==> src/rtl/uart_core.sv <==
// uart_core: full-duplex UART with a programmable baud divisor and one FIFO
// per direction.
//   clk       system clock, rising edge
//   rst       asynchronous active-low reset
//   wr_uart   push w_data into the TX FIFO
//   w_data    byte to transmit
//   tx_full   TX FIFO full (registered)
//   rd_uart   pop the RX FIFO head
//   r_data    RX FIFO head (first-word fall-through)
//   rx_empty  RX FIFO empty (registered)
//   dvsr      baud divisor, tick period is dvsr+1 clocks, 16 ticks per bit
//   tx        serial out, idle high
//   rx        serial in, idle high, asynchronous to clk

// uart_fifo: circular buffer with registered full/empty flags.
//   wr_i/w_data_i  push, rd_i pop, r_data_o head entry, full_o/empty_o status
module uart_fifo #(
  parameter int W  = 8,
  parameter int AW = 2
) (
  input  logic         clk,
  input  logic         rst,
  input  logic         wr_i,
  input  logic         rd_i,
  input  logic [W-1:0] w_data_i,
  output logic [W-1:0] r_data_o,
  output logic         full_o,
  output logic         empty_o
);
  localparam int DEPTH = 1 << AW;

  logic [W-1:0]  mem_q [DEPTH];
  logic [AW-1:0] wp_q, rp_q, wp_inc, rp_inc;
  logic          full_q, empty_q, do_wr, do_rd;

  assign wp_inc = wp_q + 1'b1;
  assign rp_inc = rp_q + 1'b1;
  // A write while full still lands when a pop frees the slot in the same cycle.
  assign do_wr  = wr_i & (~full_q | rd_i);
  assign do_rd  = rd_i & ~empty_q;

  always_ff @(posedge clk or negedge rst) begin
    if (!rst) begin
      for (int i = 0; i < DEPTH; i++) mem_q[i] <= '0;
      wp_q    <= '0;
      rp_q    <= '0;
      full_q  <= 1'b0;
      empty_q <= 1'b1;
    end else begin
      if (do_wr) begin
        mem_q[wp_q] <= w_data_i;
        wp_q        <= wp_inc;
      end
      if (do_rd) rp_q <= rp_inc;
      case ({do_wr, do_rd})
        2'b10: begin
          empty_q <= 1'b0;
          full_q  <= (wp_inc == rp_q);
        end
        2'b01: begin
          full_q  <= 1'b0;
          empty_q <= (rp_inc == wp_q);
        end
        default: ;
      endcase
    end
  end

  assign r_data_o = mem_q[rp_q];
  assign full_o   = full_q;
  assign empty_o  = empty_q;
endmodule

module uart_core #(
  parameter int DBIT_WIDTH      = 8,
  parameter int SB_TICK         = 16,
  parameter int FIFO_DEPTH_BITS = 2
) (
  input  logic                  clk,
  input  logic                  rst,
  input  logic                  rd_uart,
  input  logic                  wr_uart,
  input  logic [DBIT_WIDTH-1:0] w_data,
  output logic [DBIT_WIDTH-1:0] r_data,
  output logic                  tx_full,
  output logic                  rx_empty,
  input  logic [15:0]           dvsr,
  output logic                  tx,
  input  logic                  rx
);
  localparam int NW = $clog2(DBIT_WIDTH);
  localparam logic [NW-1:0] N_LAST  = NW'(DBIT_WIDTH - 1);
  localparam logic [5:0]    SB_LAST = 6'(SB_TICK - 1);

  typedef enum logic [1:0] {IDLE, START, DATA, STOP} state_t;

  // Baud generator; the divisor is sampled at each wrap so a change only
  // affects the following period.
  logic [15:0] cnt_q, lim_q;
  logic        tick;

  assign tick = (cnt_q == lim_q);

  always_ff @(posedge clk or negedge rst) begin
    if (!rst) begin
      cnt_q <= '0;
      lim_q <= '0;
    end else if (tick) begin
      cnt_q <= '0;
      lim_q <= dvsr;
    end else begin
      cnt_q <= cnt_q + 16'd1;
    end
  end

  // Transmitter
  state_t                tx_st_q;
  logic [5:0]            tx_s_q;
  logic [NW-1:0]         tx_n_q;
  logic [DBIT_WIDTH-1:0] tx_b_q, tx_head;
  logic                  tx_q, tx_done_q, tx_empty;

  always_ff @(posedge clk or negedge rst) begin
    if (!rst) begin
      tx_st_q   <= IDLE;
      tx_s_q    <= '0;
      tx_n_q    <= '0;
      tx_b_q    <= '0;
      tx_q      <= 1'b1;
      tx_done_q <= 1'b0;
    end else begin
      tx_done_q <= 1'b0;
      case (tx_st_q)
        // The finished byte is still at the FIFO head while tx_done pops it.
        IDLE: if (!tx_empty && !tx_done_q) begin
          tx_st_q <= START;
          tx_b_q  <= tx_head;
          tx_s_q  <= 6'd16;
        end
        // Count 16 marks the wait for a tick boundary so the start bit is
        // exactly 16 tick periods long.
        START: if (tick) begin
          if (tx_s_q == 6'd16) begin
            tx_q   <= 1'b0;
            tx_s_q <= 6'd15;
          end else if (tx_s_q == '0) begin
            tx_st_q <= DATA;
            tx_q    <= tx_b_q[0];
            tx_s_q  <= 6'd15;
            tx_n_q  <= N_LAST;
          end else begin
            tx_s_q <= tx_s_q - 1'b1;
          end
        end
        DATA: if (tick) begin
          if (tx_s_q == '0) begin
            tx_b_q <= tx_b_q >> 1;
            if (tx_n_q == '0) begin
              tx_st_q <= STOP;
              tx_q    <= 1'b1;
              tx_s_q  <= SB_LAST;
            end else begin
              tx_n_q <= tx_n_q - 1'b1;
              tx_q   <= tx_b_q[1];
              tx_s_q <= 6'd15;
            end
          end else begin
            tx_s_q <= tx_s_q - 1'b1;
          end
        end
        STOP: if (tick) begin
          if (tx_s_q == '0) begin
            tx_st_q   <= IDLE;
            tx_done_q <= 1'b1;
          end else begin
            tx_s_q <= tx_s_q - 1'b1;
          end
        end
        default: tx_st_q <= IDLE;
      endcase
    end
  end

  assign tx = tx_q;

  // Receiver
  state_t                rx_st_q;
  logic [5:0]            rx_s_q;
  logic [NW-1:0]         rx_n_q;
  logic [DBIT_WIDTH-1:0] rx_b_q;
  logic                  rx_s1_q, rx_s2_q, rx_done_q, rx_full;

  always_ff @(posedge clk or negedge rst) begin
    if (!rst) begin
      rx_s1_q   <= 1'b1;
      rx_s2_q   <= 1'b1;
      rx_st_q   <= IDLE;
      rx_s_q    <= '0;
      rx_n_q    <= '0;
      rx_b_q    <= '0;
      rx_done_q <= 1'b0;
    end else begin
      rx_s1_q   <= rx;
      rx_s2_q   <= rx_s1_q;
      rx_done_q <= 1'b0;
      case (rx_st_q)
        IDLE: if (!rx_s2_q) begin
          rx_st_q <= START;
          rx_s_q  <= 6'd7;
        end
        // Mid start bit: a high line here means the low was a glitch.
        START: if (tick) begin
          if (rx_s_q == '0) begin
            if (rx_s2_q) begin
              rx_st_q <= IDLE;
            end else begin
              rx_st_q <= DATA;
              rx_s_q  <= 6'd15;
              rx_n_q  <= N_LAST;
            end
          end else begin
            rx_s_q <= rx_s_q - 1'b1;
          end
        end
        DATA: if (tick) begin
          if (rx_s_q == '0) begin
            rx_b_q <= {rx_s2_q, rx_b_q[DBIT_WIDTH-1:1]};
            if (rx_n_q == '0) begin
              rx_st_q <= STOP;
              rx_s_q  <= SB_LAST;
            end else begin
              rx_n_q <= rx_n_q - 1'b1;
              rx_s_q <= 6'd15;
            end
          end else begin
            rx_s_q <= rx_s_q - 1'b1;
          end
        end
        STOP: if (tick) begin
          if (rx_s_q == '0) begin
            rx_st_q   <= IDLE;
            rx_done_q <= 1'b1;
          end else begin
            rx_s_q <= rx_s_q - 1'b1;
          end
        end
        default: rx_st_q <= IDLE;
      endcase
    end
  end

  uart_fifo #(.W(DBIT_WIDTH), .AW(FIFO_DEPTH_BITS)) u_tx_fifo (
    .clk      (clk),
    .rst      (rst),
    .wr_i     (wr_uart),
    .rd_i     (tx_done_q),
    .w_data_i (w_data),
    .r_data_o (tx_head),
    .full_o   (tx_full),
    .empty_o  (tx_empty)
  );

  // A byte that arrives with no room (and no pop alongside) is dropped.
  uart_fifo #(.W(DBIT_WIDTH), .AW(FIFO_DEPTH_BITS)) u_rx_fifo (
    .clk      (clk),
    .rst      (rst),
    .wr_i     (rx_done_q & (~rx_full | rd_uart)),
    .rd_i     (rd_uart),
    .w_data_i (rx_b_q),
    .r_data_o (r_data),
    .full_o   (rx_full),
    .empty_o  (rx_empty)
  );
endmodule

==> config.mk <==
export PLATFORM = asap7
export DESIGN_NAME = uart_core
export DESIGN_NICKNAME = d
export VERILOG_FILES = /design/src/rtl/uart_core.sv
export SDC_FILE = /design/constraint.sdc
export NUM_CORES = 1
export LEC_CHECK = 0
export ABC_CLOCK_PERIOD_IN_PS = 535
export BUFFER_PORTS_ARGS = -buffer_cell BUFx2_ASAP7_75t_R
export CELL_PAD_IN_SITES_DETAIL_PLACEMENT = 1
export CELL_PAD_IN_SITES_GLOBAL_PLACEMENT = 1
export CORE_MARGIN = 1.2
export CORE_UTILIZATION = 55
export CORNER = BC
export DETAILED_ROUTE_END_ITERATION = 8
export PLACE_DENSITY = 0.95
export SETUP_SLACK_MARGIN = 20.0
export SKIP_LAST_GASP = 1
export SYNTH_ARGS = -nofsm -noshare
export SYNTH_HDL_FRONTEND = slang
export SYNTH_SLANG_ARGS = --single-unit
==> constraint.sdc <==
# times in ps, capacitances in fF
create_clock -name clk -period 535 [get_ports clk]
set_input_delay 80.25 -clock clk [delete_from_list [all_inputs] [get_ports clk]]
set_output_delay 80.25 -clock clk [all_outputs]
set_load 1 [all_outputs]
==> asap7_excerpts/config.mk <==
# From asap7/config.mk (excerpt)
# The design's config.mk overrides what is set with ?=.
export DONT_USE_CELLS          = *x1p*_ASAP7* *xp*_ASAP7*
export DONT_USE_CELLS          += SDF* ICG*
export MIN_ROUTING_LAYER       ?= M2
export MIN_CLK_ROUTING_LAYER   ?= M4
export MAX_ROUTING_LAYER       ?= M7
==> asap7_excerpts/tech.lef <==
# From asap7/lef/asap7_tech_1x_201209.lef (excerpt)
LAYER M1
  TYPE ROUTING ;
  DIRECTION VERTICAL ;
  PITCH 0.036 ;
  WIDTH 0.018 ;
END M1
LAYER M2
  TYPE ROUTING ;
  DIRECTION HORIZONTAL ;
  WIDTH 0.018 ;
  PITCH 0.045 0.036 ;
END M2
LAYER M3
  TYPE ROUTING ;
  DIRECTION VERTICAL ;
  PITCH 0.036 ;
  WIDTH 0.018 ;
END M3
LAYER M4
  TYPE ROUTING ;
  DIRECTION HORIZONTAL ;
  PITCH 0.048 ;
  WIDTH 0.024 ;
END M4
LAYER M5
  TYPE ROUTING ;
  DIRECTION VERTICAL ;
  PITCH 0.048 ;
  WIDTH 0.024 ;
END M5
LAYER M6
  TYPE ROUTING ;
  DIRECTION HORIZONTAL ;
  PITCH 0.064 ;
  WIDTH 0.032 ;
END M6
LAYER M7
  TYPE ROUTING ;
  DIRECTION VERTICAL ;
  PITCH 0.064 ;
  WIDTH 0.032 ;
  TYPE ROUTING ;
  DIRECTION VERTICAL ;
END M7
# From asap7/lef/asap7sc7p5t_28_R_1x_220121a.lef (excerpt)
SITE asap7sc7p5t
  CLASS CORE ;
  SIZE 0.054 BY 0.270 ;
END asap7sc7p5t
==> asap7_excerpts/setRC.tcl <==
# From asap7/setRC.tcl (excerpt)
# Resistance in kohm and capacitance in fF, per um of wire. Final timing uses extracted values instead.
set_layer_rc -layer M2 -resistance 4.62311E-02 -capacitance 1.84542E-01
set_layer_rc -layer M3 -resistance 3.63251E-02 -capacitance 1.53955E-01
set_layer_rc -layer M4 -resistance 2.03083E-02 -capacitance 1.89434E-01
set_layer_rc -layer M5 -resistance 1.93005E-02 -capacitance 1.71593E-01
set_layer_rc -layer M6 -resistance 1.18619E-02 -capacitance 1.76146E-01
set_layer_rc -layer M7 -resistance 1.25311E-02 -capacitance 1.47030E-01
set_wire_rc -signal -resistance 3.23151E-02 -capacitance 1.73323E-01
set_wire_rc -clock -resistance 5.13971E-02 -capacitance 1.44549E-01
==> asap7_excerpts/cells.lib <==
/* Parts of the Liberty data used for synthesis and timing (excerpt, values as in the source). It
   holds, for a selection of cell families, the type with the most total area after synthesis of run
   1. It also covers part of the worst setup path after layout of run 1. Delay tables are given for
   some arcs of that path. All files have the units and conditions of the first. Everything else is
   left out. */
/* asap7/lib/NLDM/asap7sc7p5t_AO_RVT_FF_nldm_211120.lib.gz */
library (asap7sc7p5t_AO_RVT_FF_nldm_211120) {
  delay_model : table_lookup;
  capacitive_load_unit (1,ff);
  leakage_power_unit : "1pW";
  time_unit : "1ps";
  voltage_unit : "1V";
  input_threshold_pct_fall : 50;
  input_threshold_pct_rise : 50;
  nom_temperature : 0;
  nom_voltage : 0.77;
  output_threshold_pct_fall : 50;
  output_threshold_pct_rise : 50;
  slew_lower_threshold_pct_fall : 10;
  slew_lower_threshold_pct_rise : 10;
  slew_upper_threshold_pct_fall : 90;
  slew_upper_threshold_pct_rise : 90;
  operating_conditions (PVT_0P77V_0C) {
    process : 1;
    temperature : 0;
    voltage : 0.77;
  }
  lu_table_template (delay_template_7x7_x1) {
    variable_1 : input_net_transition;
    variable_2 : total_output_net_capacitance;
  }
  cell (AO21x1_ASAP7_75t_R) {
    area : 0.08748;
    leakage_power () {
      value : 82.0151;
    }
    pin (Y) {
      direction : output;
      function : "(A1 * A2) + (B)";
      timing () {
        related_pin : "A2";
        timing_sense : positive_unate;
        timing_type : combinational;
        cell_rise (delay_template_7x7_x1) {
          index_1 ("5, 10, 20, 40, 80, 160, 320");
          index_2 ("0.72, 1.44, 2.88, 5.76, 11.52, 23.04, 46.08");
          values ( \
            "12.3905, 14.6609, 18.7278, 26.4243, 41.5564, 71.7318, 132", \
            "13.773, 16.0403, 20.1113, 27.8128, 42.9539, 73.1253, 133.401", \
            "15.9433, 18.2661, 22.3658, 30.0145, 45.1426, 75.31, 135.583", \
            "18.6427, 20.9522, 25.113, 32.9493, 48.1292, 78.3025, 138.572", \
            "22.2918, 24.644, 28.7704, 36.5386, 51.8416, 82.3442, 142.557", \
            "26.7957, 29.3292, 33.5759, 41.3537, 56.4963, 86.8103, 147.537", \
            "31.6977, 34.6586, 39.2014, 47.1008, 62.3716, 92.7601, 153.257" \
          );
        }
      }
    }
    pin (A1) {
      direction : input;
      capacitance : 0.620008;
    }
    pin (A2) {
      direction : input;
      capacitance : 0.634173;
    }
    pin (B) {
      direction : input;
      capacitance : 0.634463;
    }
  }
}
/* asap7/lib/NLDM/asap7sc7p5t_INVBUF_RVT_FF_nldm_220122.lib.gz */
library (asap7sc7p5t_INVBUF_RVT_FF_nldm_211120) {
  lu_table_template (delay_template_7x7_x1) {
    variable_1 : input_net_transition;
    variable_2 : total_output_net_capacitance;
  }
  cell (INVx1_ASAP7_75t_R) {
    area : 0.04374;
    pin (Y) {
      direction : output;
      function : "!A";
      timing () {
        related_pin : "A";
        timing_sense : negative_unate;
        timing_type : combinational;
        cell_fall (delay_template_7x7_x1) {
          index_1 ("5, 10, 20, 40, 80, 160, 320");
          index_2 ("0.72, 1.44, 2.88, 5.76, 11.52, 23.04, 46.08");
          values ( \
            "4.69356, 6.37879, 9.72935, 16.3992, 29.7051, 56.2699, 109.458", \
            "5.91043, 7.93671, 11.3697, 17.9746, 31.2557, 57.8164, 110.967", \
            "7.4414, 10.1602, 14.3589, 21.2492, 34.4354, 61.0358, 114.182", \
            "9.35102, 13.0167, 18.6943, 27.2499, 40.9069, 67.4718, 120.526", \
            "11.6061, 16.525, 24.021, 35.6269, 53.035, 80.1167, 133.667", \
            "14.0438, 20.6049, 30.6629, 45.8437, 69.4384, 104.651, 159.314", \
            "15.9662, 24.7547, 38.2493, 58.9832, 90.5531, 137.12, 207.424" \
          );
        }
      }
    }
    pin (A) {
      direction : input;
      capacitance : 0.683716;
    }
  }
}
/* asap7/lib/NLDM/asap7sc7p5t_SIMPLE_RVT_FF_nldm_211120.lib.gz */
library (asap7sc7p5t_SIMPLE_RVT_FF_nldm_250407) {
  cell (NOR2x1_ASAP7_75t_R) {
    area : 0.08748;
    cell_leakage_power : 45.8729;
    leakage_power () {
      value : 45.8729;
    }
    pin (Y) {
      direction : output;
      function : "(!A * !B)";
    }
    pin (A) {
      direction : input;
      capacitance : 1.08944;
    }
    pin (B) {
      direction : input;
      capacitance : 1.10419;
    }
  }
}
/* asap7/lib/NLDM/asap7sc7p5t_SEQ_RVT_FF_nldm_220123.lib */
library (asap7sc7p5t_SEQ_RVT_FF_nldm_220123) {
  lu_table_template (delay_template_7x7) {
    variable_1 : input_net_transition;
    variable_2 : total_output_net_capacitance;
  }
  cell (DFFASRHQNx1_ASAP7_75t_R) {
    area : 0.37908;
    leakage_power () {
      value : 190.671;
    }
    pin (QN) {
      direction : output;
      function : "IQN";
      timing () {
        related_pin : "CLK";
        timing_sense : non_unate;
        timing_type : rising_edge;
        cell_rise (delay_template_7x7) {
          index_1 ("5, 10, 20, 40, 80, 160, 320");
          index_2 ("0.72, 1.44, 2.88, 5.76, 11.52, 23.04, 46.08");
          values ( \
            "36.9439, 40.4758, 46.3054, 55.9834, 72.4464, 103.23, 163.707", \
            "38.459, 42.001, 47.8334, 57.5094, 74.0094, 104.727, 165.441", \
            "41.1668, 44.7092, 50.5411, 60.2201, 76.7139, 107.432, 168.159", \
            "45.1073, 48.6359, 54.4694, 64.1477, 80.6348, 111.372, 172.001", \
            "50.24, 53.786, 59.6159, 69.2883, 85.7843, 116.456, 177.253", \
            "56.9003, 60.432, 66.263, 75.9417, 92.3965, 123.158, 183.723", \
            "64.9872, 68.507, 74.3301, 83.9773, 100.474, 131.281, 191.669" \
          );
        }
      }
    }
    pin (CLK) {
      direction : input;
      capacitance : 0.503152;
    }
    pin (D) {
      direction : input;
      capacitance : 0.623429;
    }
    pin (RESETN) {
      direction : input;
      capacitance : 0.802909;
    }
    pin (SETN) {
      direction : input;
      capacitance : 1.16446;
    }
    ff (IQN,IQNN) {
      clear : "!SETN";
      clocked_on : "CLK";
      next_state : "!D";
      preset : "!RESETN";
    }
  }
}
Word-level counts from Yosys, hierarchy flattened
Index checks and enable logic that the tools add are counted.

storage, ports and cells
  register bits = 151
  word-level logic and storage cells = 211
  input bits = 29
  output and inout port bits = 11

operators by class
  magnitude comparators = 6
  reductions and logical operators = 25
  bitwise gates (word level) = 15
  muxes and demuxes = 85
  eq/ne operators = 40
  add/sub/neg operators = 9

operators by type and width
  kind                                              count
  two-way mux 6 bit                                 15
  two-way mux 8 bit                                 9
  bitwise mux 32 bit                                2
  one-hot mux 6 bit (4 select lines)                2
  inequality test 2 bit, second input constant      22
  two-way mux 2 bit                                 18
  two-way mux 3 bit                                 12
  binary-select mux 8 bit (select 2 bit)            2
  demux 8 bit (select 2 bit)                        2
  adder 16 x 1 -> 16 bit, second input constant     1
  equality test 16 bit                              1
  two-way mux 16 bit                                1
  one-hot mux 2 bit (4 select lines)                2
  one-hot mux 8 bit (2 select lines)                1
  AND reduction 7 bit                               2
  equality test 2 bit, second input constant        6
  >= comparator 3 bit, second input constant        4
  logical NOT 6 bit                                 2
  two-way mux 1 bit                                 12
  inverter 2 -> 3 bit                               4
  one-hot mux 3 bit (2 select lines)                2
  subtractor 6 x 1 -> 6 bit, second input constant  2
  one-hot mux 1 bit (2 select lines)                5
  AND reduction 5 bit                               2
  20 further kinds                                  49

Longest topological paths before layout
Gate-level depths: netlist of run 1.

  word-level depth = 6
  gate-level depth with buffers = 8
  mapped depth without buffers = 6

Modules after synthesis
Synthesis of run 1 repeated with hierarchy kept, for this count alone.

unflattened totals
  cell total of the unflattened synthesis = 809
  area total of the unflattened synthesis = 118.462 um^2

modules (own cells, without submodules)
  module                  instances  sequential area each (um^2)  cells an instance  area each (um^2)
  uart_core               1          28.431                       399                59.107
  uart_fifo at u_rx_fifo  1          14.405                       206                29.772
  uart_fifo at u_tx_fifo  1          14.405                       204                29.583

Worst setup path before layout of run 1
No wires, ideal clock.

  path type = reg2reg
  start = register cnt_q[0]
  end = register cnt_q[15]
  period minus slack after synthesis = 252.6 ps
  cell stages (with the launch flop) = 7
  setup time = 14.6 ps
  data required time = 520.4 ps
  slack = 282.4 ps
  path buffers = 0
  arrival = 238.0 ps
  path through = DFFASRHQNx1 > OR5x1 > OR5x1 > OR3x1 > OR3x1 > XOR2x2 > AND2x4

between the ends
  word-level cells in the longest chain between the ends = 2
  elaborated cells between the ends (all ways) = 3
  classes of those cells = add/sub (1); eq/ne (1); mux (1)

ends and longest elaborated chain
  item                                                            RTL line  source
  start, declared                                                 99        logic [15:0] cnt_q, lim_q;
  start signal, assigned                                          112       cnt_q <= cnt_q + 16'd1;
  adder 16 x 1 -> 16 bit or equality test 16 bit (tied branches)  112, 102
  two-way mux 16 bit (*)                                          108       end else if (tick) begin

Every way passes the cells marked *; elsewhere a longest branch is shown, timed or not.
A chain may end at the register's enable or synchronous reset.

Final worst setup path of run 1
  start = register u_rx_fifo.rp_q[0]
  end = output port r_data[0]

between the ends
  word-level cells in the longest chain between the ends = 4

ends and longest elaborated chain
  item                                                  RTL line  source
  start, declared                                       33        logic [AW-1:0] wp_q, rp_q, wp_inc, rp_inc;
  start signal, assigned                                54        if (do_rd) rp_q <= rp_inc;
  inverter 2 -> 3 bit (not written as such)             69        assign r_data_o = mem_q[rp_q];
  binary-select mux 8 bit (select 2 bit)                69
  two-way mux 8 bit (not written as such) (2 in a row)  69
  end, declared                                         84        output logic [DBIT_WIDTH-1:0] r_data,

No other way between the ends. The select of a mux whose other input is x is not followed.

The excerpt's cells in the synthesized netlist of run 1
cells by type
  cell                           count  area (um^2)
  DFFASRHQNx1                    151    57.241
  AO21x1                         98     8.573
  NOR2x1                         55     4.811
  INVx1                          39     1.706
  types not in the excerpt (30)  415    42.530
  total                          758    114.861

Worst setup path after layout of run 1, arc by arc
Loads are pin plus wire capacitance. Wire resistance can move a delay away from a plain table lookup.

launch
  path type = reg2out
  launch clock arrival = 61.0 ps

arcs
  cell         pins     transitions  input wire delay (ps)  slew at the input (ps)  output load (fF)  cell delay (ps)
  DFFASRHQNx1  CLK->QN  rise->rise   0.0                    11.2                    22.82             101.8
  INVx1        A->Y     rise->fall   5.5                    150.6                   13.39             72.2
  OAI21x1      A1->Y    fall->rise   1.8                    100.3                   0.69              21.6
  AO21x1       A2->Y    rise->rise   0.1                    24.7                    0.68              16.4
  BUFx2        A->Y     rise->rise   0.1                    8.6                     1.18              13.5

end of the path
  arrival = 294.0 ps
  data required time = 454.8 ps
  slack = 160.7 ps

==> results of run 1 <==
-- cells by family after synthesis --
group                    Yosys count
AO/OA/AOI/OAI                    222
XOR/XNOR                          31
adder cells (fa/ha/maj)            1
buffers and inverters             83
flip-flops                       151
other                              1
AND/OR/NAND/NOR                  269
-- through the flow --
step	hold WS, ps	setup slack (ps)
after floorplan	30.83	282.4
after global placement	31.30	231.5
after detailed placement	31.48	225.0
after CTS	14.47	157.8
after global routing	11.91	146.0
final	14.91	160.7
-- placed cells by master (no fill, tap or decap), drive strengths merged, types with 35 or more instances in the layout --
cell and n:
BUF 64, NOR2 55, TIEHI 151, AO21 98
INV 48, NAND2 35, AND2 51, AND3 51
AOI21 51, DFFASRHQN 151
-- layer usage --
| layer | GRT usage [%] | part of all wire (%) | routed length (um) | up-vias |
|---|---|---|---|---|
| M1 | - | - | - | 2793 |
| M2 | 23.42 | 36 | 842 | 4479 |
| M3 | 21.58 | 54 | 1255 | 454 |
| M4 | 2.209 | 7.8 | 182 | 50 |
| M5 | 2.390 | 2.1 | 48 | 0 |
| M6 | 0 | 0 | 0 | 0 |
| M7 | 0 | 0 | 0 | - |
-- cell usage after synthesis (all sizes together) --
master	n	area share, %
OA21	14	1.2
OR4	2	0.18
AOI21	51	5.2
AO32	5	0.51
AND5	5	0.51
AO33	1	0.13
AO21	98	7.5
DFFASRHQN	151	50
BUF	44	2.8
OR3	21	1.6
OA22	1	0.13
AO221	1	0.13
TIEHI	1	0.038
NAND2	35	2.7
OAI21	24	2.4
XOR2	5	0.70
AND4	18	1.6
AO22	2	0.23
MAJ	1	0.11
AOI211	1	0.15
NOR3	1	0.14
AND2	51	4.0
AND3	51	3.9
NOR2	55	4.2
NAND3	2	0.28
INV	39	1.5
OA33	1	0.13
OA211	23	2.3
XNOR2	26	3.6
OR5	4	0.41
OR2	24	1.8
-- flip-flops by register name (all words and copies together) (netlist names), 3 cells and up --
register,count
cnt_q,16
tx_s_q,6
tx_n_q,3
rx_s_q,6
u_tx_fifo.mem_q,32
tx_b_q,8
rx_b_q,8
rx_n_q,3
u_rx_fifo.mem_q,32
lim_q,16
-- power breakdown --
part	switching [uW]	total [uW]	internal, uW
registers	73.8	507	433
logic	155	373	217
clock network	173	403	230
-- worst max path at each step --
stage	startpoint	to	slack [ps]	cells past startpoint
2_1_floorplan	cnt_q[0]	cnt_q[15]	282	6
3_3_place_gp	u_rx_fifo.rp_q[0]	r_data[2]	232	4
3_5_place_dp	u_rx_fifo.rp_q[0]	r_data[0]	225	4
4_1_cts	u_rx_fifo.rp_q[0]	r_data[0]	158	4
5_1_grt	u_rx_fifo.rp_q[0]	r_data[2]	146	4
6_report	u_rx_fifo.rp_q[0]	r_data[0]	161	4
-- area by class of cell --
| cell class | count | area share, % |
|---|---|---|
| Clock buffer | 22 | 3.291 |
| Tap cell | 104 | 2.344 |
| Sequential cell | 151 | 44.25 |
| Clock inverter | 9 | 0.5974 |
| Timing Repair Buffer | 42 | 2.412 |
| Tie cell | 151 | 5.106 |
| Inverter | 39 | 1.319 |
| Multi-Input combinational cell | 523 | 40.68 |
-- worst max-delay path, stage by stage, from the launching register on --
cell and delay [ps]:
DFFASRHQNx1 102, INVx1 72, OAI21x1 22, AO21x1 16, BUFx2 14
==> impl_metrics.yaml, run 1 <==
routing:
  wire_per_inst_um: 2.235
  dr.first_iter.drc_count: 224
  wirelength_um: 2327
  viasPerCell: 7.470
  via_count: 7776
  post-route-drc-count: 0
  dr.pass1.iters: 4
  postRouteAntennaNets: 0
floorplan:
  die_area_sq_um: 284.0
  start_util_pct: 56.95
  coreArea_sq_um: 201.7
  fp.dieW_um: 16.85
  die_h_um: 16.85
  row_count: 52
  ios: 40
grt:
  grt.total_usage_pct: 10.18
  grt_overflow: 0
  grt_pass1_wl_um: 3784
  first_global_vias: 7353
  grt_max_degree: 69
power:
  power_density_nw_per_um2: 9917
  max-vdd-ir-drop_v: 0.002620
  total_power_uw: 1283
  p_leak_uw: 0.06708
finish:
  antenna_cells: 0
  drive_gt1_share_pct: 23.59
  fill_cells: 1423
  fin_util_pct: 64.14
  final_area_sq_um: 129.4
  multiInputGateArea_sq_um: 52.62
  areaGrowthSynthToFinish_pct: 12.62
  ff_latch_area_sq_um: 57.24
  fin_cells: 1041
  nets: 954
cts:
  cts_buffers: 17
  postCtsSetupRepairBufs: 0
  h-tree-depth: 4
  hold_buffers: 0
  cts_resized: 0
  clk_latency_ps: 63
  cts_tree: "done"
  clkSinkCount: 151
  clock-root-buffer: "BUFx4"
  cts.path.max_buffers: 2
  clk_pin_slew_ps: 15
sta:
  hold_viol: 0
  fin_skew_ps: 4.893
  max_freq_mhz: 2672
  fin_crit_ps: 374.3
  tns_ps: 0
  period_share_pct: 69.95
  grt_setup_unrepaired: "no"
  slew_violations: 0
  slew_headroom_pct: 35.62
  final-setup-viol-count: 0
  worst_pin_slew_ps: 206.0
placed_design:
  portBuffers: 39
  dp_hpwl_um: 1528
  place_congestion: 0.5559
  dp_cells: 1010
  place_area_sq_um: 124.3
yosys:
  ys_ff_latch: 151
  synthAdderAreaFrac_pct: 0.1142
  syn_area_per_cell_sq_um: 0.1515
  synth_cell_types: 34
  synth_comb_area_leader: "simple AND/OR/NAND/NOR gates"
  synth_compound_area_share_pct: 20.06
  synthCells: 758
  synth-simple-area-share_pct: 21.31
  ys_seq_area_share_pct: 49.83
  yosys_warnings: 1
  synth_area_sq_um: 114.9
  synth_xor_xnor_area_share_pct: 4.329
critical_path:
  critPathLaunchType: "flip-flop"
  r2r_end: "rx_n_q[0]"
  r2r_cells: 6
  worstPathMaxFanout: 28
  critPathCaptureType: "primary output"
  worst-setup-path-type: "flip-flop to primary output"
  crit_required_ps: 455
  r2r_slack_ps: 226
  rr_startpoint: "cnt_q[9]"
  arrival_ps: 294
min_path:
  hold_depth: 1
  hold_start: "rx"
  holdPathEnd: "rx_s1_q"
  hp-class: "input pin to flip-flop"
flow_run:
  drv_cap: 0
outcome:
  status: "complete, no violations"
(Power assumes the default switching activity.)
==> run 2, diff against run 1 <==
--- a/config.mk
+++ b/config.mk
@@ -5,15 +5,16 @@
 export SDC_FILE = /design/constraint.sdc
 export NUM_CORES = 1
 export LEC_CHECK = 0
-export ABC_CLOCK_PERIOD_IN_PS = 535
+export ABC_AREA = 1
+export ABC_CLOCK_PERIOD_IN_PS = 300
 export BUFFER_PORTS_ARGS = -buffer_cell BUFx2_ASAP7_75t_R
 export CELL_PAD_IN_SITES_DETAIL_PLACEMENT = 1
 export CELL_PAD_IN_SITES_GLOBAL_PLACEMENT = 1
 export CORE_MARGIN = 1.2
-export CORE_UTILIZATION = 55
+export CORE_UTILIZATION = 46
 export CORNER = BC
 export DETAILED_ROUTE_END_ITERATION = 8
-export PLACE_DENSITY = 0.95
+export PLACE_DENSITY = 0.88
 export SETUP_SLACK_MARGIN = 20.0
 export SKIP_LAST_GASP = 1
 export SYNTH_ARGS = -nofsm -noshare
==> constraint.sdc (replaced) <==
# times in ps, capacitances in fF
create_clock -name clk -period 300 [get_ports clk]
set_input_delay 45 -clock clk [delete_from_list [all_inputs] [get_ports clk]]
set_output_delay 45 -clock clk [all_outputs]
set_load 1 [all_outputs]
==> run 2 against run 1 <==
  * Synthesized cell count grew 13%
  * Global-route usage shrank 2.5 points
  * Via count grew 0.96%
  * Count of clock-buffer cells in the layout shrank 2
  * Hold slack lost 10 ps
  * Combinational power grew 86%
  * Final cell count grew 15%
  * Non-clock buffer count grew 36
  * Critical path type unchanged
  * Largest power group unchanged
==> impl_metrics.yaml, run 2 <==
finish:
  multiInputGateArea_sq_um: 60.77
  layout_common_cells: "169 x AO21x1, 151 x DFFASRHQNx1, 151 x TIEHIx1, 132 x NOR2x1, 88 x NAND2x1"
  nets: 1095
  layout_commonest_cell: "AO21x1"
  fill_cells: 1789
  top_regs: "u_rx_fifo.mem_q (32), u_tx_fifo.mem_q (32)"
  ff_latch_area_sq_um: 57.24
  antenna_cells: 0
  drive_gt1_share_pct: 19.09
  fin_util_pct: 53.76
  areaGrowthSynthToFinish_pct: 14.54
yosys:
  synth_ff_type: "DFFASRHQNx1"
  synth_xor_xnor_area_share_pct: 5.907
  ys_seq_area_share_pct: 46.02
  yosysTopAreaCellShare_pct: 46.02
  async_flop_share_pct: 100.0
  synth_top_cell_by_area: "DFFASRHQNx1"
  ys_ff_latch: 151
  synth_area_leaders: "DFFASRHQNx1 46%, AO21x1 12%, NOR2x1 9.3%, NAND2x1 6.2%, OAI21x1 3.4%"
  synthAdderAreaFrac_pct: 0
  synth_area_sq_um: 124.4
  synth_cell_types: 32
  synthMostInstantiatedCell: "AO21x1"
  yosys_warnings: 1
  syn_area_per_cell_sq_um: 0.1455
  synth_compound_area_share_pct: 18.74
  synth-simple-area-share_pct: 24.20
  synth_comb_area_leader: "simple AND/OR/NAND/NOR gates"
  synthCells: 855
  yosys-top-cells-count: "169 x AO21x1, 151 x DFFASRHQNx1, 132 x NOR2x1"
routing:
  dr.first_iter.drc_count: 150
  wirelength_um: 2199
  post-route-drc-count: 0
  postRouteAntennaNets: 0
  dr.pass1.iters: 4
  viasPerCell: 6.548
  wl_m3_um: 1161
  dr_wl_m4_um: 140
  wire_per_inst_um: 1.834
  wl_m2_um: 863
  via_count: 7851
  top_layer: "M5"
floorplan:
  fp.dieW_um: 18.84
  coreArea_sq_um: 265.1
  die_h_um: 18.84
  start_util_pct: 46.93
  row_count: 60
  die_area_sq_um: 355.1
  ios: 40
power:
  power_density_nw_per_um2: 15860
  total_power_uw: 2260
  p_leak_uw: 0.07432
  max-vdd-ir-drop_v: 0.006404
critical_path:
  critPathMostFrequentCell: "AO21x1"
  crit_required_ps: 255
  worstPathMaxFanout: 12
  cp_slowest_cell: "DFFASRHQNx1"
  critPathCaptureType: "primary output"
  worst-setup-path-type: "flip-flop to primary output"
  slowest_delay_ps: 39
  arrival_ps: 221
  critPathLaunchType: "flip-flop"
  crit_chain: "BUFx3, INVx1, AO21x1, AO21x1, NAND2x1, BUFx2"
sta:
  slew_headroom_pct: 58.09
  grt_setup_unrepaired: "no"
  hold_viol: 0
  fin_skew_ps: 5.215
  period_share_pct: 88.81
  fin_crit_ps: 266.4
  worst_pin_slew_ps: 134.1
  final-setup-viol-count: 0
  tns_ps: 0
  slew_violations: 0
  max_freq_mhz: 3753
flow_run:
  drv_cap: 0
grt:
  first_global_vias: 7740
  grt.total_usage_pct: 7.687
  grt_overflow: 0
  grt_pass1_wl_um: 3723
  grt_max_degree: 47
placed_design:
  place_congestion: 0.5430
  portBuffers: 39
  dp_hpwl_um: 1549
cts:
  h-tree-depth: 4
  cts_tree: "done"
  clk_pin_slew_ps: 14
  clk_latency_ps: 64
  postCtsSetupRepairBufs: 0
  cts_buffers: 17
  cts_resized: 0
  clkSinkCount: 151
  clock-root-buffer: "BUFx4"
  cts.path.max_buffers: 2
outcome:
  status: "complete, no violations"
min_path:
  hp-class: "input pin to flip-flop"
run 2: final cells by class:
type / count / area share [%]
tie: 151 / 4.635
clock inverter: 12 / 1.054
sequential: 151 / 40.17
clock buffer: 20 / 2.701
inverter: 69 / 2.139
multi-input combinational: 598 / 42.65
tap: 120 / 2.456
timing repair buffer: 78 / 4.195
run 2: per-layer routing:
layer	global-route usage [%]	vias up
M1	-	3039
M2	17.74	4474
M3	16.22	311
M4	1.715	27
M5	1.695	0
M6	0	0
M7	0	-
run 2: power by group:
part | switching (uW) | internal [uW] | leakage (uW)
Combinational | 318 | 374 | 0.0523
Clock | 323 | 382 | 0.00446
Sequential | 99.6 | 762 | 0.0175
Total | 741 | 1520 | 0.0743
run 2: final timing paths:
check / startpoint / to / slack (ps) / depth (start not counted)
setup / recovery: u_rx_fifo.rp_q[0] / r_data[5] / 34 / 6
hold / removal: dvsr[5] / lim_q[5] / 5 / 3
setup reg to reg: cnt_q[2] / lim_q[3] / 44 / 8
hold reg to reg: rx_b_q[3] / rx_b_q[2] / 37 / 1
max in group asynchronous: rst / u_rx_fifo.mem_q[9] / 201 / 3
min in group asynchronous: rst / u_rx_fifo.rp_q[0] / 8 / 2
run 2: what timing repair did:
item	CTS	global route
hold buffers	27	1
endpoints found under the setup margin	0	0
endpoints found under the hold margin	50	1
run 2: through the flow:
step | hold WS (ps) | cells | area (sq um) | setup WS (ps)
after floorplan | 19.21 | 1005 | 131.0 | 86.54
after global placement | 37.44 | 1139 | 135.1 | 57.24
after detailed placement | 38.19 | 1139 | 135.1 | 53.69
after CTS | 2.222 | 1198 | 142.4 | 32.86
after global routing | 0.4929 | 1199 | 142.5 | 24.20
final | 4.693 | 1199 | 142.5 | 33.56
run 2: logic make-up after synthesis:
kind of cell / after synthesis
compound gates: 243
xor+xnor: 45
buf+inv: 105
flops: 151
other cells: 1
simple gates: 310
run 2: worst max-delay path: cells and delay by family (launching register included):
| kind | cells | cell delay (ps) |
|---|---|---|
| flip-flops | 1 | 39 |
| AND/OR/NAND/NOR | 1 | 10 |
| buffers and inverters | 3 | 63 |
| AO/OA/AOI/OAI | 2 | 39 |
==> run 3, diff against run 2 <==
==> config.mk (replaced) <==
export PLATFORM = asap7
export DESIGN_NAME = uart_core
export DESIGN_NICKNAME = d
export VERILOG_FILES = /design/src/rtl/uart_core.sv
export SDC_FILE = /design/constraint.sdc
export NUM_CORES = 1
export LEC_CHECK = 0
export ABC_AREA = 0
export ABC_CLOCK_PERIOD_IN_PS = 270
export CELL_PAD_IN_SITES_DETAIL_PLACEMENT = 1
export CELL_PAD_IN_SITES_GLOBAL_PLACEMENT = 1
export CORE_MARGIN = 1.2
export CORE_UTILIZATION = 52
export CORNER = BC
export DETAILED_ROUTE_END_ITERATION = 8
export DONT_BUFFER_PORTS = 1
export PLACE_DENSITY = 0.91
export SETUP_SLACK_MARGIN = 20.0
export SKIP_LAST_GASP = 1
export SYNTH_ARGS = -nofsm -noshare
export SYNTH_HDL_FRONTEND = slang
export SYNTH_SLANG_ARGS = --single-unit
==> constraint.sdc (replaced) <==
# times in ps, capacitances in fF
create_clock -name clk -period 270 [get_ports clk]
set_input_delay 40.5 -clock clk [delete_from_list [all_inputs] [get_ports clk]]
set_output_delay 40.5 -clock clk [all_outputs]
set_load 1 [all_outputs]
==> run 3 against run 2 <==
  * The flow now finishes with violations (max-slew violations)
  * Non-clock buffer count grew 11
  * Sequential power rose by 13%
  * Die area decreased by 16%
  * Clock power up 10%
  * Register-to-register slack worse by 29 ps
  * Sequential cell count did not move
  * Final cell count decreased by 8.9%
  * Cell area down 6.3%
  * Critical path depth is 1 higher
  * Highest routed layer unchanged
==> impl_metrics.yaml, run 3 (same netlist as run 1, synthesis figures left out) <==
floorplan:
  row_count: 54
  fp.dieW_um: 17.26
  start_util_pct: 53.24
  die_h_um: 17.26
  ios: 40
  coreArea_sq_um: 215.7
  die_area_sq_um: 298.0
flow_run:
  drv_cap: 0
placed_design:
  portBuffers: 0
  place_congestion: 0.5625
  dp_hpwl_um: 1489
  dp_cells: 984
  place_area_sq_um: 122.4
grt:
  first_global_vias: 7496
  grt_max_degree: 152
  m2_usage_pct: 21.75
  use_m3_pct: 21.30
  grt.m4_usage_pct: 1.869
  grt.total_usage_pct: 9.626
  grt_overflow: 0
  busiest_layer: "M2"
  grt_pass1_wl_um: 3836
finish:
  antenna_cells: 0
  drive_gt1_share_pct: 27.64
  fin_cells: 1092
  final_area_sq_um: 133.6
  areaGrowthSynthToFinish_pct: 16.29
  top_regs: "u_rx_fifo.mem_q (32), u_tx_fifo.mem_q (32)"
  ff_latch_area_sq_um: 57.24
  fin_util_pct: 61.92
  layout_common_cells: "151 x DFFASRHQNx1, 151 x TIEHIx1, 98 x AO21x1, 70 x BUFx2, 55 x NOR2x1"
  fill_cells: 1513
  nets: 1002
  multiInputGateArea_sq_um: 53.17
sta:
  fin_crit_ps: 255.0
  tns_ps: 0
  hold_viol: 0
  max_freq_mhz: 3922
  worst_pin_slew_ps: 389.6
  period_share_pct: 94.43
  final-setup-viol-count: 0
  fin_skew_ps: 4.649
  slew_headroom_pct: -21.75
  grt_setup_unrepaired: "no"
  slew_violations: 62
routing:
  viasPerCell: 7.347
  dr.first_iter.drc_count: 223
  dr.pass1.iters: 4
  wire_per_inst_um: 2.367
  post-route-drc-count: 0
  via_count: 8023
  wirelength_um: 2585
  postRouteAntennaNets: 0
critical_path:
  worstPathMaxFanout: 32
  rr_startpoint: "cnt_q[2]"
  critPathCaptureType: "flip-flop"
  r2r_slack_ps: 15
  r2r_end: "lim_q[15]"
  r2r_cells: 7
  crit_required_ps: 326
  critPathLaunchType: "flip-flop"
  arrival_ps: 311
  worst-setup-path-type: "flip-flop to flip-flop"
cts:
  cts_buffers: 17
  clk_latency_ps: 63
  h-tree-depth: 4
  clkSinkCount: 151
  cts_tree: "done"
  clk_pin_slew_ps: 14
  clock-root-buffer: "BUFx4"
  cts.path.max_buffers: 2
power:
  total_power_uw: 2557
  power_density_nw_per_um2: 19140
  p_leak_uw: 0.07096
  max-vdd-ir-drop_v: 0.007790
outcome:
  status: "finished with violations"
  failed_checks: "max-slew violations"
min_path:
  hold_start: "dvsr[5]"
  holdPathEnd: "lim_q[5]"
  hold_depth: 3
  hp-class: "input pin to flip-flop"
==> run 3: critical path, stage by stage (launching register included) <==
cell and delay (ps):
DFFASRHQNx1 53, XNOR2x2 26, AND4x1 25, AND5x2 40, AND2x6 26, BUFx6f 19
NOR2x1 16, AO21x1 21
==> run 3: worst max path at each step <==
stage,start,to,cells after the start
6_report,cnt_q[2],lim_q[15],7
5_1_grt,cnt_q[2],lim_q[14],7
4_1_cts,cnt_q[1],cnt_q[15],7
3_5_place_dp,cnt_q[9],rx_n_q[0],6
3_3_place_gp,cnt_q[2],rx_n_q[0],6
2_1_floorplan,cnt_q[0],cnt_q[15],6
==> run 3: per-stage QoR <==
stage | hold slack (ps) | worst slack (ps)
6_report | 3.140 | 15.04
5_1_grt | 1.080 | 14.14
4_1_cts | 0.5158 | 23.88
3_5_place_dp | 30.58 | 15.66
3_3_place_gp | 30.58 | 20.66
2_1_floorplan | 14.71 | 20.08
==> run 3: cell type report <==
type | instances | share of cell area, %
Clock buffer | 20 | 2.925
Clock inverter | 10 | 0.6440
Inverter | 39 | 1.277
Multi-Input combinational cell | 524 | 39.81
Sequential cell | 151 | 42.86
Tap cell | 108 | 2.358
Tie cell | 151 | 4.945
Timing Repair Buffer | 89 | 5.185
==> run 3: power by group <==
part           switching, uW  internal [uW]
combinational            363            441
sequential               116            861
clock                    351            426
==> run 3: layer usage <==
metal	up-vias	part of all wire, %	routed length, um
M4	49	7.4	191
M6	0	0	0
M3	475	56	1446
M1	2889	-	-
M7	-	0	0
M5	0	1.6	41
M2	4610	35	906
==> run 3: timing repair <==
item / in CTS / in global routing
gates cloned: 0 / 1
pin swaps: 2 / 2
setup buffers: 3 / 4
hold buffers: 66 / 4
endpoints found under the hold margin: 206 / 8
endpoints found under the setup margin: 25 / 13
